[config.mk]
export PLATFORM = ihp-sg13g2
export DESIGN_NAME = regfile_wb_arbiter
export DESIGN_NICKNAME = d
export VERILOG_FILES = /design/src/rtl/regfile_pkg.sv /design/src/rtl/regfile_wb_fifo.sv /design/src/rtl/regfile_wb_arbiter.sv
export SDC_FILE = /design/constraint.sdc
export NUM_CORES = 1
export LEC_CHECK = 0
export CAP_MARGIN = 20
export CORE_ASPECT_RATIO = 1.25
export CORE_MARGIN = 20
export CORE_UTILIZATION = 50
export DETAILED_ROUTE_END_ITERATION = 8
export DONT_BUFFER_PORTS = 1
export PLACE_DENSITY = 0.75
export SETUP_SLACK_MARGIN = 0.1
export SLEW_MARGIN = 20
export SYNTH_ARGS = -nofsm -noshare
export SYNTH_HDL_FRONTEND = slang
export SYNTH_SLANG_ARGS = --single-unit
[constraint.sdc]
create_clock -name clk -period 1.9 [get_ports clk]
set_clock_uncertainty 0.2 [all_clocks]
set_input_delay 0.38 -clock clk [delete_from_list [all_inputs] [get_ports clk]]
set_output_delay 0.38 -clock clk [all_outputs]
set_load 0.1 [all_outputs]
[src/rtl/regfile_pkg.sv]
// ---------------------------------------------------------------------------
// regfile_pkg : shared widths and the writeback request type
// Rev 1.0
// ---------------------------------------------------------------------------
`default_nettype none

package regfile_pkg;
  localparam int XLEN  = 32;
  localparam int REGW  = 5;
  localparam int NREGS = 32;

  typedef struct packed {
    logic [REGW-1:0] rd;
    logic [XLEN-1:0] data;
  } wb_req_t;
endpackage

`default_nettype wire

[src/rtl/regfile_wb_fifo.sv]
// ---------------------------------------------------------------------------
// wb_fifo : synchronous buffer for secondary writeback results
// Rev 1.0
// ---------------------------------------------------------------------------
`default_nettype none

module wb_fifo
  import regfile_pkg::*;
#(
  parameter int DEPTH = 2
) (
  input  logic    clk,
  input  logic    rst_n,
  input  logic    push,
  input  wb_req_t push_data,
  input  logic    pop,
  output wb_req_t head,
  output logic    full,
  output logic    empty
);
  localparam int AW = $clog2(DEPTH);

  wb_req_t       r_mem [DEPTH];
  logic [AW-1:0] r_wptr;
  logic [AW-1:0] r_rptr;
  logic [AW:0]   r_count;
  logic          r_full;
  logic          r_empty;

  logic          w_push;
  logic          w_pop;
  logic [AW:0]   w_count_nxt;

  assign w_push      = push && !r_full;
  assign w_pop       = pop && !r_empty;
  assign w_count_nxt = r_count + (AW+1)'(w_push) - (AW+1)'(w_pop);

  // DEPTH is a power of two, so plain pointer overflow is the wrap
  always_ff @(posedge clk) begin
    if (!rst_n) begin
      r_wptr  <= '0;
      r_rptr  <= '0;
      r_count <= '0;
      r_full  <= 1'b0;
      r_empty <= 1'b1;
    end else begin
      if (w_push) r_wptr <= r_wptr + AW'(1);
      if (w_pop)  r_rptr <= r_rptr + AW'(1);
      r_count <= w_count_nxt;
      r_full  <= (w_count_nxt == (AW+1)'(DEPTH));
      r_empty <= (w_count_nxt == '0);
    end
  end

  always_ff @(posedge clk) begin
    if (w_push) r_mem[r_wptr] <= push_data;
  end

  assign head  = r_mem[r_rptr];
  assign full  = r_full;
  assign empty = r_empty;
endmodule

`default_nettype wire

[src/rtl/regfile_wb_arbiter.sv]
// ---------------------------------------------------------------------------
// regfile_wb_arbiter : primary/secondary register-file write arbitration
// with starvation forcing and an outstanding-result scoreboard. Rev 1.0
// ---------------------------------------------------------------------------
`default_nettype none

module regfile_wb_arbiter
  import regfile_pkg::*;
#(
  parameter int DEPTH      = 2,
  parameter int STARVE_MAX = 4
) (
  input  logic             clk,
  input  logic             rst_n,
  input  logic             p_valid,
  input  logic [REGW-1:0]  p_rd,
  input  logic [XLEN-1:0]  p_data,
  output logic             p_ready,
  input  logic             s_valid,
  input  logic [REGW-1:0]  s_rd,
  input  logic [XLEN-1:0]  s_data,
  output logic             s_ready,
  input  logic             issue_valid,
  input  logic [REGW-1:0]  issue_rd,
  input  logic [REGW-1:0]  chk_rs1,
  input  logic [REGW-1:0]  chk_rs2,
  input  logic [REGW-1:0]  chk_rd,
  output logic             hazard,
  output logic             rf_we,
  output logic [REGW-1:0]  rf_waddr,
  output logic [XLEN-1:0]  rf_wdata,
  output logic [NREGS-1:0] pending
);
  localparam int CW = $clog2(STARVE_MAX + 1);
  localparam logic [CW-1:0] C_STARVE_MAX = CW'(STARVE_MAX);

  wb_req_t          w_head;
  wb_req_t          w_push_req;
  logic             w_full;
  logic             w_empty;
  logic             w_force;
  logic             w_p_win;
  logic             w_head_grant;
  logic [NREGS-1:0] w_pending_nxt;
  logic [CW-1:0]    r_starve;
  logic [NREGS-1:0] r_pending;

  assign w_push_req = '{rd: s_rd, data: s_data};

  wb_fifo #(.DEPTH(DEPTH)) u_fifo (
    .clk       (clk),
    .rst_n     (rst_n),
    .push      (s_valid),
    .push_data (w_push_req),
    .pop       (w_head_grant),
    .head      (w_head),
    .full      (w_full),
    .empty     (w_empty)
  );

  assign w_force      = rst_n && !w_empty && (r_starve == C_STARVE_MAX);
  assign w_p_win      = rst_n && p_valid && (p_rd != '0) && !w_force;
  assign w_head_grant = rst_n && !w_empty && (w_force || !(p_valid && (p_rd != '0)));

  assign p_ready = rst_n && !w_force;
  assign s_ready = rst_n && !w_full;

  // x0 requests are consumed silently, so only nonzero targets raise rf_we
  always_comb begin
    rf_we    = 1'b0;
    rf_waddr = '0;
    rf_wdata = '0;
    if (w_p_win) begin
      rf_we    = 1'b1;
      rf_waddr = p_rd;
      rf_wdata = p_data;
    end else if (w_head_grant && (w_head.rd != '0)) begin
      rf_we    = 1'b1;
      rf_waddr = w_head.rd;
      rf_wdata = w_head.data;
    end
  end

  always_ff @(posedge clk) begin
    if (!rst_n || w_empty || w_head_grant) begin
      r_starve <= '0;
    end else if (r_starve != C_STARVE_MAX) begin
      r_starve <= r_starve + CW'(1);
    end
  end

  // Set is applied after clear so a same-cycle reissue keeps the bit
  always_comb begin
    w_pending_nxt = r_pending;
    if (w_head_grant && (w_head.rd != '0)) w_pending_nxt[w_head.rd] = 1'b0;
    if (issue_valid && (issue_rd != '0))   w_pending_nxt[issue_rd]  = 1'b1;
    w_pending_nxt[0] = 1'b0;
  end

  always_ff @(posedge clk) begin
    if (!rst_n) r_pending <= '0;
    else        r_pending <= w_pending_nxt;
  end

  assign pending = r_pending;
  assign hazard  = r_pending[chk_rs1] | r_pending[chk_rs2] | r_pending[chk_rd];
endmodule

`default_nettype wire

==> flow_summary.toml, run 1 <==
[logic_synthesis]
synth_top_area_share_pct = 47.03
synth-seq-area-share_pct = 47.03
synth_top_cells_by_area = "dfrbpq_1 47%, mux2_1 13%, o21ai_1 5.9%, mux4_1 5.4%, a21oi_1 5.2%"
synth_cell_types = 35
ys_ff_latch = 115
ys.flop_type = "dfrbpq_1"
synth_area_per_cell_um2 = 17.96
syn_area_mm2 = 0.01198
yosysTopAreaCell = "dfrbpq_1"
synthCells = 667
synth_warnings = 1

[setup_path]
crit_path_end_kind = "flop"
r2r_setup_slack_ns = -0.44
r2r_end = "pending[16]"
arrival_ns = 2.38
slowest_stage = "or3_2"
reg2reg_depth = 21
worstSetupStartpointType = "flop"
crit_type = "reg -> reg"
cp.required_ns = 1.94
critPathMostFrequentCell = "buf_1"
cp_max_fo = 7
crit_path_cell_trace = "buf_2 -> buf_8 -> nor2b_2 -> a22oi_1 -> buf_1 -> buf_1 -> buf_1 -> buf_1 -> buf_1 -> buf_1 -> buf_1 -> buf_1 -> buf_1 -> buf_2 -> buf_2 -> buf_2 -> buf_2 -> or3_2 -> buf_1 -> o21ai_1 -> a21oi_1"
slowest_delay_ns = 0.23

[cells_and_area]
num_antenna_cells = 0
fin_area_mm2 = 0.01741
drive_above_1_share_pct = 18.44
syn2layout_area_growth_pct = 45.32
nFillCells = 914
fin_nets = 1129
fin_cells = 1041

[grt]
use_metal4_pct = 1.018
antenna_found_initial = 0
gr-max-usage-layer = "Metal2"
grt_pass1_wl_um = 46980
grt_overflow = 0
use_metal3_pct = 15.06
grt_max_degree = 17
use_metal2_pct = 29.69
grt_usage_pct = 11.01
grt_pass1_vias = 6370

[route]
drt_pass1_iterations = 8
drt_wl_total_um = 32220
dr_total_vias = 6393
drc_errors = 0
drtAntennaViolNets = 0
drt_iter0_drc = 509
via_per_inst = 6.141
wl_per_cell_um = 30.95

[floorplanning]
io_pins = 172
start_util_pct = 50.94
dieArea_mm2 = 0.03802
tap_cells = 0
die-height_um = 213.1
die_w_um = 178.4
num_rows = 45
core_mm2 = 0.02351

[timing]
slew_viol_final = 0
fin_crit_sh_pct = 123.2
drv_fanout = 1
fin_tns_setup_ns = -18.39
finalSetupViolCount = 73
fin_crit_ns = 2.341
clock.fmax_mhz = 427.2
worst_pin_slew_ns = 0.4683
rsz0062_at_grt = "true"
maxSlewHeadroom_pct = 81.32
fin_ws_ns = -0.4408
report.final.hold_viol_count = 0

[power]
leakage_uw = 0.5672
ir_drop_mv = 9.156
powerDensity_mw_per_mm2 = 607.3
totalPowerFinal_uw = 10570

[placed_design]
place_hpwl_um = 22270
place_area_mm2 = 0.01409
dp.cells = 867
port_buffers = 0
gp_congestion = 0.5781

[min_path]
min-delay-start = "issue_rd[3]"
min_path_cells = 3
hold_end = "pending[5]"
hold_class = "in -> reg"

[job]
cap_violations = 0

[cts]
clk_latency_ns = 0.37
cts_buffers = 49
clkTransAtPathRegs_ns = 0.02
htreeDepth = 5
clockBufferDepth = 3
cts_tree = "built"
cts.sinks = 115
cts-root-buf = "buf_8"

[run_status]
status = "complete, but fails checks"
violations = "max-fanout violations, negative setup slack"
-- cells in the final DEF, fill, tap and decap left out, types with 3 or more instances in the layout --
cell	netlist	routed
dlygate4sd3_1	0	44
a21oi_1	68	66
buf_8	0	81
nand2b_1	18	16
nand3_1	6	6
nand4_1	3	3
buf_1	17	110
mux2_1	88	88
a21oi_2	1	3
a21o_1	5	3
o21ai_1	78	78
xnor2_1	5	5
a221oi_1	5	5
nand3b_1	6	6
nor3_2	0	4
nor2b_2	2	3
nor3_1	12	8
dfrbpq_1	115	87
buf_2	22	29
nor2b_1	43	42
buf_4	6	5
buf_16	3	26
nor4_2	2	3
nand2_1	84	82
mux4_1	17	17
nor2_1	22	21
tiehi	1	115
a22oi_1	3	3
inv_1	13	26
dfrbpq_2	0	28
and2_1	10	10
-- final cells by class --
type	count	area (um^2)	share of cell area (%)
multi-input combinational	489	5797	33.30
inverter	13	70.76	0.4065
timing repair buffer	246	3438	19.75
clock inverter	13	70.76	0.4065
clock buffer	49	1504	8.641
tie	116	841.9	4.836
sequential	115	5685	32.66
-- metal layers --
metal / wire length (um) / part of all wire (%) / vias to the layer above
Metal1: - / - / 3082
Metal2: 17310 / 54 / 3016
Metal3: 12760 / 40 / 295
Metal4: 2156 / 6.7 / 0
Metal5: 0 / 0 / -
-- timing repair --
| action | CTS | global route |
|---|---|---|
| hold buffers | 43 | 1 |
| endpoints found under the setup margin | 40 | 76 |
| setup buffers | 55 | 13 |
| endpoints found under the hold margin | 79 | 5 |
| pin swaps | 34 | 47 |
| resized for setup | 48 | 42 |
-- per-stage QoR --
| step | util [%] | worst slack, ns | hold slack, ns |
|---|---|---|---|
| final | 74.03 | -0.4408 | 0.04412 |
| after global routing | 74.03 | -0.5200 | 0.02602 |
| after CTS | 72.35 | -0.2038 | 0.001824 |
| after detailed placement | 59.90 | -0.2205 | 0.1074 |
| after global placement | 59.90 | -0.1488 | 0.1060 |
| after floorplan | - | -0.5047 | 0.08747 |
-- worst max path at each step --
| stage | depth (start not counted) | to | slack [ns] |
|---|---|---|---|
| after floorplan | 6 | hazard | -0.50 |
| after global placement | 8 | rf_wdata[9] | -0.15 |
| after detailed placement | 8 | rf_wdata[4] | -0.22 |
| after CTS | 8 | rf_wdata[16] | -0.20 |
| after global routing | 20 | pending[4] | -0.52 |
| final | 21 | pending[16] | -0.44 |
-- cells by family (layout without fill, tap and decap cells) --
family / count (synthesis) / after routing / synth area share (%)
buf+inv: 61 / 321 / 5.150
compound gates: 160 / 160 / 12.59
flops: 115 / 115 / 47.03
xor+xnor: 5 / 5 / 0.6059
simple gates: 219 / 219 / 15.77
mux: 105 / 105 / 18.74
other cells: 2 / 116 / 0.1212
-- sequential cells by signal, indices dropped and copies added (netlist names), named ones only --
register / count
u_fifo.r_mem: 74
u_fifo.r_count: 2
u_fifo.full: 1
u_fifo.empty: 1
pending: 31
u_fifo.r_wptr: 1
r_starve: 3
u_fifo.r_rptr: 1
-- cell usage after synthesis (2+ instances only) --
master    number
buf_4          6
nor4_2         2
nor3_1        12
nor4_1         2
mux4_1        17
nor2_1        22
nand3_1        6
nand2b_1      18
a21oi_1       68
or3_1          4
and2_1        10
a221oi_1       5
dfrbpq_1     115
buf_1         17
a22oi_1        3
nand2_1       84
mux2_1        88
nand4_1        3
buf_16         3
nor2b_1       43
nor2b_2        2
buf_2         22
inv_1         13
nand3b_1       6
a21o_1         5
xnor2_1        5
o21ai_1       78
-- report_power, final --
| group | internal [uW] | switching [uW] | total, uW |
|---|---|---|---|
| sequential | 4230 | 306 | 4530 |
| combinational | 1250 | 1280 | 2530 |
| clock | 2510 | 994 | 3500 |
| total | 7990 | 2580 | 10600 |
-- critical path, delay by kind of cell (launching register included) --
kind | cells | cell delay (ns)
buffers and inverters | 16 | 1.19
AND/OR/NAND/NOR | 2 | 0.34
AO/OA/AOI/OAI | 3 | 0.27
flip-flops | 1 | 0.20
No activity file was read; power rests on OpenSTA's default activity.
==> run 2, diff against run 1 <==
CORE_UTILIZATION = 39   (was 50)
PLACE_DENSITY = default   (was 0.75)
==> flow_summary.toml, run 2 (synthesis results as in run 1) <==
[cells_and_area]
drive_above_1_share_pct = 16.29
fin_cells = 1007
num_antenna_cells = 0
largest_register = "u_fifo.r_mem"
largest_reg_flops = 74
fin_nets = 1094
ff_latch_area_mm2 = 0.005659
syn2layout_area_growth_pct = 40.26
multi_input_area_mm2 = 0.005777
nFillCells = 1595
mostFrequentLayoutCells = "115 x tiehi, 101 x dfrbpq_1, 88 x mux2_1"
mostFrequentLayoutCell = "tiehi"

[setup_path]
crit_path_end_kind = "flop"
arrival_ns = 2.22
cp_max_fo = 4
reg2reg_depth = 23
cp.required_ns = 1.93
worstSetupStartpointType = "flop"
crit_type = "reg -> reg"

[timing]
rsz0062_at_grt = "true"
finalSetupViolCount = 43
fin_crit_sh_pct = 115.3
fin_crit_ns = 2.191
worst_pin_slew_ns = 0.4775
report.final.hold_viol_count = 0
fin_ws_ns = -0.2908
maxSlewHeadroom_pct = 80.96
slew_viol_final = 0
drv_fanout = 1
clock.fmax_mhz = 456.5

[route]
drc_errors = 0
drtAntennaViolNets = 0
wl_per_cell_um = 27.97
drt_pass1_iterations = 4
dr_total_vias = 5751
via_per_inst = 5.711
drt_iter0_drc = 300
drt_wl_total_um = 28160

[power]
ir_drop_mv = 17.42
powerDensity_mw_per_mm2 = 612.6
leakage_uw = 0.9795

[grt]
grt_max_degree = 17
grt_pass1_wl_um = 42180
grt_overflow = 0
grt_usage_pct = 7.954
grt_pass1_vias = 5892
antenna_found_initial = 0

[min_path]
min-delay-start = "issue_rd[3]"
min_path_cells = 3
hold_class = "in -> reg"

[placed_design]
gp_congestion = 0.5772
place_hpwl_um = 21250
place_ws_ns = -0.1068
port_buffers = 0
dp.cells = 861

[floorplanning]
dieArea_mm2 = 0.04642
start_util_pct = 39.71
tap_cells = 0
io_pins = 172
die-height_um = 235.9
num_rows = 51
die_w_um = 196.8
core_mm2 = 0.03017

[cts]
clockBufferDepth = 3
htreeDepth = 5
cts-root-buf = "buf_8"
cts.sinks = 115
clkTransAtPathRegs_ns = 0.02
cts_buffers = 49
cts_tree = "built"
clk_latency_ns = 0.36

[job]
cap_violations = 0

[run_status]
status = "complete, but fails checks"
violations = "max-fanout violations, negative setup slack"
[run 2: cell types whose count changed in the layout (fill, tap and decap cells not counted), moves of 4 or more]
| cell | before | now |
|---|---|---|
| buf_1 | 110 | 87 |
| dfrbpq_1 | 87 | 101 |
| dfrbpq_2 | 28 | 14 |
| buf_16 | 26 | 20 |
| buf_8 | 81 | 77 |
[run 2: through the flow]
| step | util [%] | area [um^2] | setup TNS, ns | hold slack (ns) | power, uW |
|---|---|---|---|---|---|
| floorplan | - | 12930 | -16.80 | 0.08747 | 5979 |
| global placement | 46.44 | 14010 | -0.7914 | 0.1063 | 6496 |
| detailed placement | 46.44 | 14010 | -1.766 | 0.1073 | 6524 |
| CTS | 55.32 | 16690 | -5.615 | 0.0008144 | 10250 |
| global route | 55.70 | 16800 | -13.42 | 0.005051 | 10660 |
| finish | 55.70 | 16800 | -9.155 | 0.01704 | 10290 |
[run 2: final cells by class]
cell class	count	area share, %
clock buffers	50	8.996
clock inverters	13	0.4212
inverters	13	0.4212
multi-input cells	489	34.38
flip-flops and latches	115	33.68
tie cells	116	5.011
repair buffers	211	17.08
[run 2: report_power, final]
| group | switching [uW] | total, uW | internal (uW) |
|---|---|---|---|
| registers | 257 | 4480 | 4220 |
| logic | 1160 | 2300 | 1140 |
| clock network | 996 | 3510 | 2520 |
| total | 2420 | 10300 | 7880 |
[run 2: layer usage]
| layer | vias up | share of wire [%] | wire [um] | track usage, % |
|---|---|---|---|---|
| Metal1 | 2998 | - | - | - |
| Metal2 | 2637 | 54 | 15150 | 20.55 |
| Metal3 | 116 | 44 | 12350 | 12.26 |
| Metal4 | 0 | 2.3 | 658 | 0 |
| Metal5 | - | 0 | 0 | 0 |
[run 2: critical path, cell delays in order (launching register included)]
cell and delay [ns]:
dfrbpq_2 0.20, buf_8 0.08, a21o_1 0.11, buf_1 0.08, buf_2 0.07, buf_2 0.07, buf_2 0.07, buf_2 0.07
buf_2 0.07, buf_2 0.07, buf_1 0.07, buf_1 0.07, buf_1 0.06, buf_1 0.06, buf_1 0.06, buf_1 0.06
buf_1 0.06, buf_1 0.06, buf_1 0.06, buf_1 0.07, buf_2 0.07, nand2_2 0.08, o21ai_1 0.11, a21oi_1 0.07
[run 2: final timing paths]
kind / end / slack, ns
worst max-delay path: pending[19] / -0.29
worst min register to register: u_fifo.r_mem[0][1] / 0.11
worst min-delay path: pending[6] / 0.02
worst max register to register: pending[19] / -0.29
[run 2: what timing repair did]
action | 4_1_cts | 5_1_grt
setup buffers | 31 | 9
hold endpoints to repair | 80 | 0
pin swaps | 9 | 9
setup endpoints to repair | 39 | 43
gates resized for setup | 30 | 17
hold buffers | 43 | 0
==> run 3, diff against run 2 <==
CORE_UTILIZATION = 30   (was 39)
==> flow_summary.toml, run 3 (synthesis results as in run 1) <==
[grt]
grt_overflow = 0
grt_max_degree = 17
use_metal2_pct = 16.38
grt_pass1_vias = 5914
use_metal3_pct = 10.76
grt_usage_pct = 6.639
use_metal4_pct = 0.02301
antenna_found_initial = 0
gr-max-usage-layer = "Metal2"
grt_pass1_wl_um = 43160

[floorplanning]
io_pins = 172
die-height_um = 263.4
core_mm2 = 0.03915
tap_cells = 0
num_rows = 58
start_util_pct = 30.60
dieArea_mm2 = 0.05761
die_w_um = 218.7

[power]
leakage_uw = 1.541
totalPowerFinal_uw = 10200
ir_drop_mv = 5.380
powerDensity_mw_per_mm2 = 605.7

[min_path]
hold_end = "pending[6]"
min_path_cells = 3
hold_class = "in -> reg"
min-delay-start = "issue_rd[4]"

[cts]
clk_latency_ns = 0.36
clockBufferDepth = 3
cts_buffers = 49
clkTransAtPathRegs_ns = 0.02
cts.sinks = 115
cts_tree = "built"
cts-root-buf = "buf_8"
htreeDepth = 5

[timing]
fin_ws_ns = -0.2164
holdWs_ns = 0.02281
report.final.hold_viol_count = 0
fin_crit_ns = 2.116
clock.fmax_mhz = 472.5
rsz0062_at_grt = "true"
worst_pin_slew_ns = 0.4824
maxSlewHeadroom_pct = 80.76
slew_viol_final = 0
fin_tns_setup_ns = -6.613
finalSetupViolCount = 39
fin_crit_sh_pct = 111.4
drv_fanout = 1

[setup_path]
slowest_delay_ns = 0.20
reg2reg_depth = 9
crit_type = "reg -> out"
r2r_end = "pending[5]"
arrival_ns = 1.54
critPathBufInv = 5
crit_path_cell_trace = "buf_8 -> buf_16 -> nor2_2 -> a22oi_1 -> o21ai_1 -> buf_8 -> buf_8 -> o21ai_1 -> buf_8"
worstSetupStartpointType = "flop"
crit_family = "buffers and inverters"
crit_path_end_kind = "output pin"
r2r_setup_slack_ns = 0.29
critPathMostFrequentCell = "buf_8"
cp_max_fo = 8
cp.required_ns = 1.32
slowest_stage = "dfrbpq_2"

[cells_and_area]
num_antenna_cells = 0
fin_nets = 1083
drive_above_1_share_pct = 16.28
mostFrequentLayoutCells = "115 x tiehi, 100 x dfrbpq_1, 88 x mux2_1"
utilization_pct = 43.03
largest_register = "u_fifo.r_mem"
syn2layout_area_growth_pct = 40.62
mostFrequentLayoutCell = "tiehi"
largest_reg_flops = 74
fin_cells = 995

[route]
via_per_inst = 5.633
drtAntennaViolNets = 0
dr_total_vias = 5605
drc_errors = 0
wl_per_cell_um = 28.81
drt_wl_total_um = 28660
drt_iter0_drc = 285
drt_pass1_iterations = 4

[placed_design]
dp.cells = 866
port_buffers = 0
gp_congestion = 0.5840
place_hpwl_um = 22170

[run_status]
status = "complete, but fails checks"
violations = "max-fanout violations, negative setup slack"

[job]
cap_violations = 0
## run 3: area by class of cell
cell class,count,area (um^2)
flip-flops and latches,115,5661
inverters,13,70.76
repair buffers,200,2923
clock inverters,13,70.76
clock buffers,49,1504
tie cells,116,841.9
fillers,2290,22300
multi-input cells,489,5773
## run 3: worst register-to-register path: cells and delay by family (launching register included)
| kind | cells | stage delay (ns) |
|---|---|---|
| buf+inv | 4 | 0.43 |
| compound gates | 3 | 0.34 |
| flops | 1 | 0.19 |
| simple gates | 2 | 0.31 |
## run 3: timing repair
item,CTS,global route
hold endpoints to repair,84,0
endpoints found under the setup margin,40,40
setup buffers,18,3
pin swaps,12,12
resized for setup,33,8
hold buffers,46,0
## run 3: routing by layer
layer / vias up / wire (um) / share of wire (%)
Metal1: 2975 / - / -
Metal2: 2488 / 14500 / 51
Metal3: 139 / 13110 / 46
Metal4: 3 / 1042 / 3.6
Metal5: - / 5 / 0.017
## run 3: worst max path at each step
stage,cells past startpoint,to,start,slack [ns]
after floorplan,6,hazard,chk_rd[1],-0.50
final,9,rf_wdata[7],flop,-0.22
after global routing,9,rf_wdata[16],flop,-0.32
after CTS,8,rf_wdata[16],flop,-0.22
after detailed placement,7,rf_waddr[4],p_rd[2],-0.18
after global placement,7,rf_waddr[4],p_rd[2],-0.14
## run 3: through the flow
step                      instance area, um^2  setup slack, ns
after floorplan                         12930          -0.5047
after global placement                  14050          -0.1376
after detailed placement                14050          -0.1779
after CTS                               16780          -0.2232
after global routing                    16840          -0.3162
final                                   16840          -0.2164
## run 3: report_power, final
group          internal (uW)  total, uW  switching, uW
sequential              4220       4490            264
combinational           1100       2230           1130
clock                   2510       3490            976
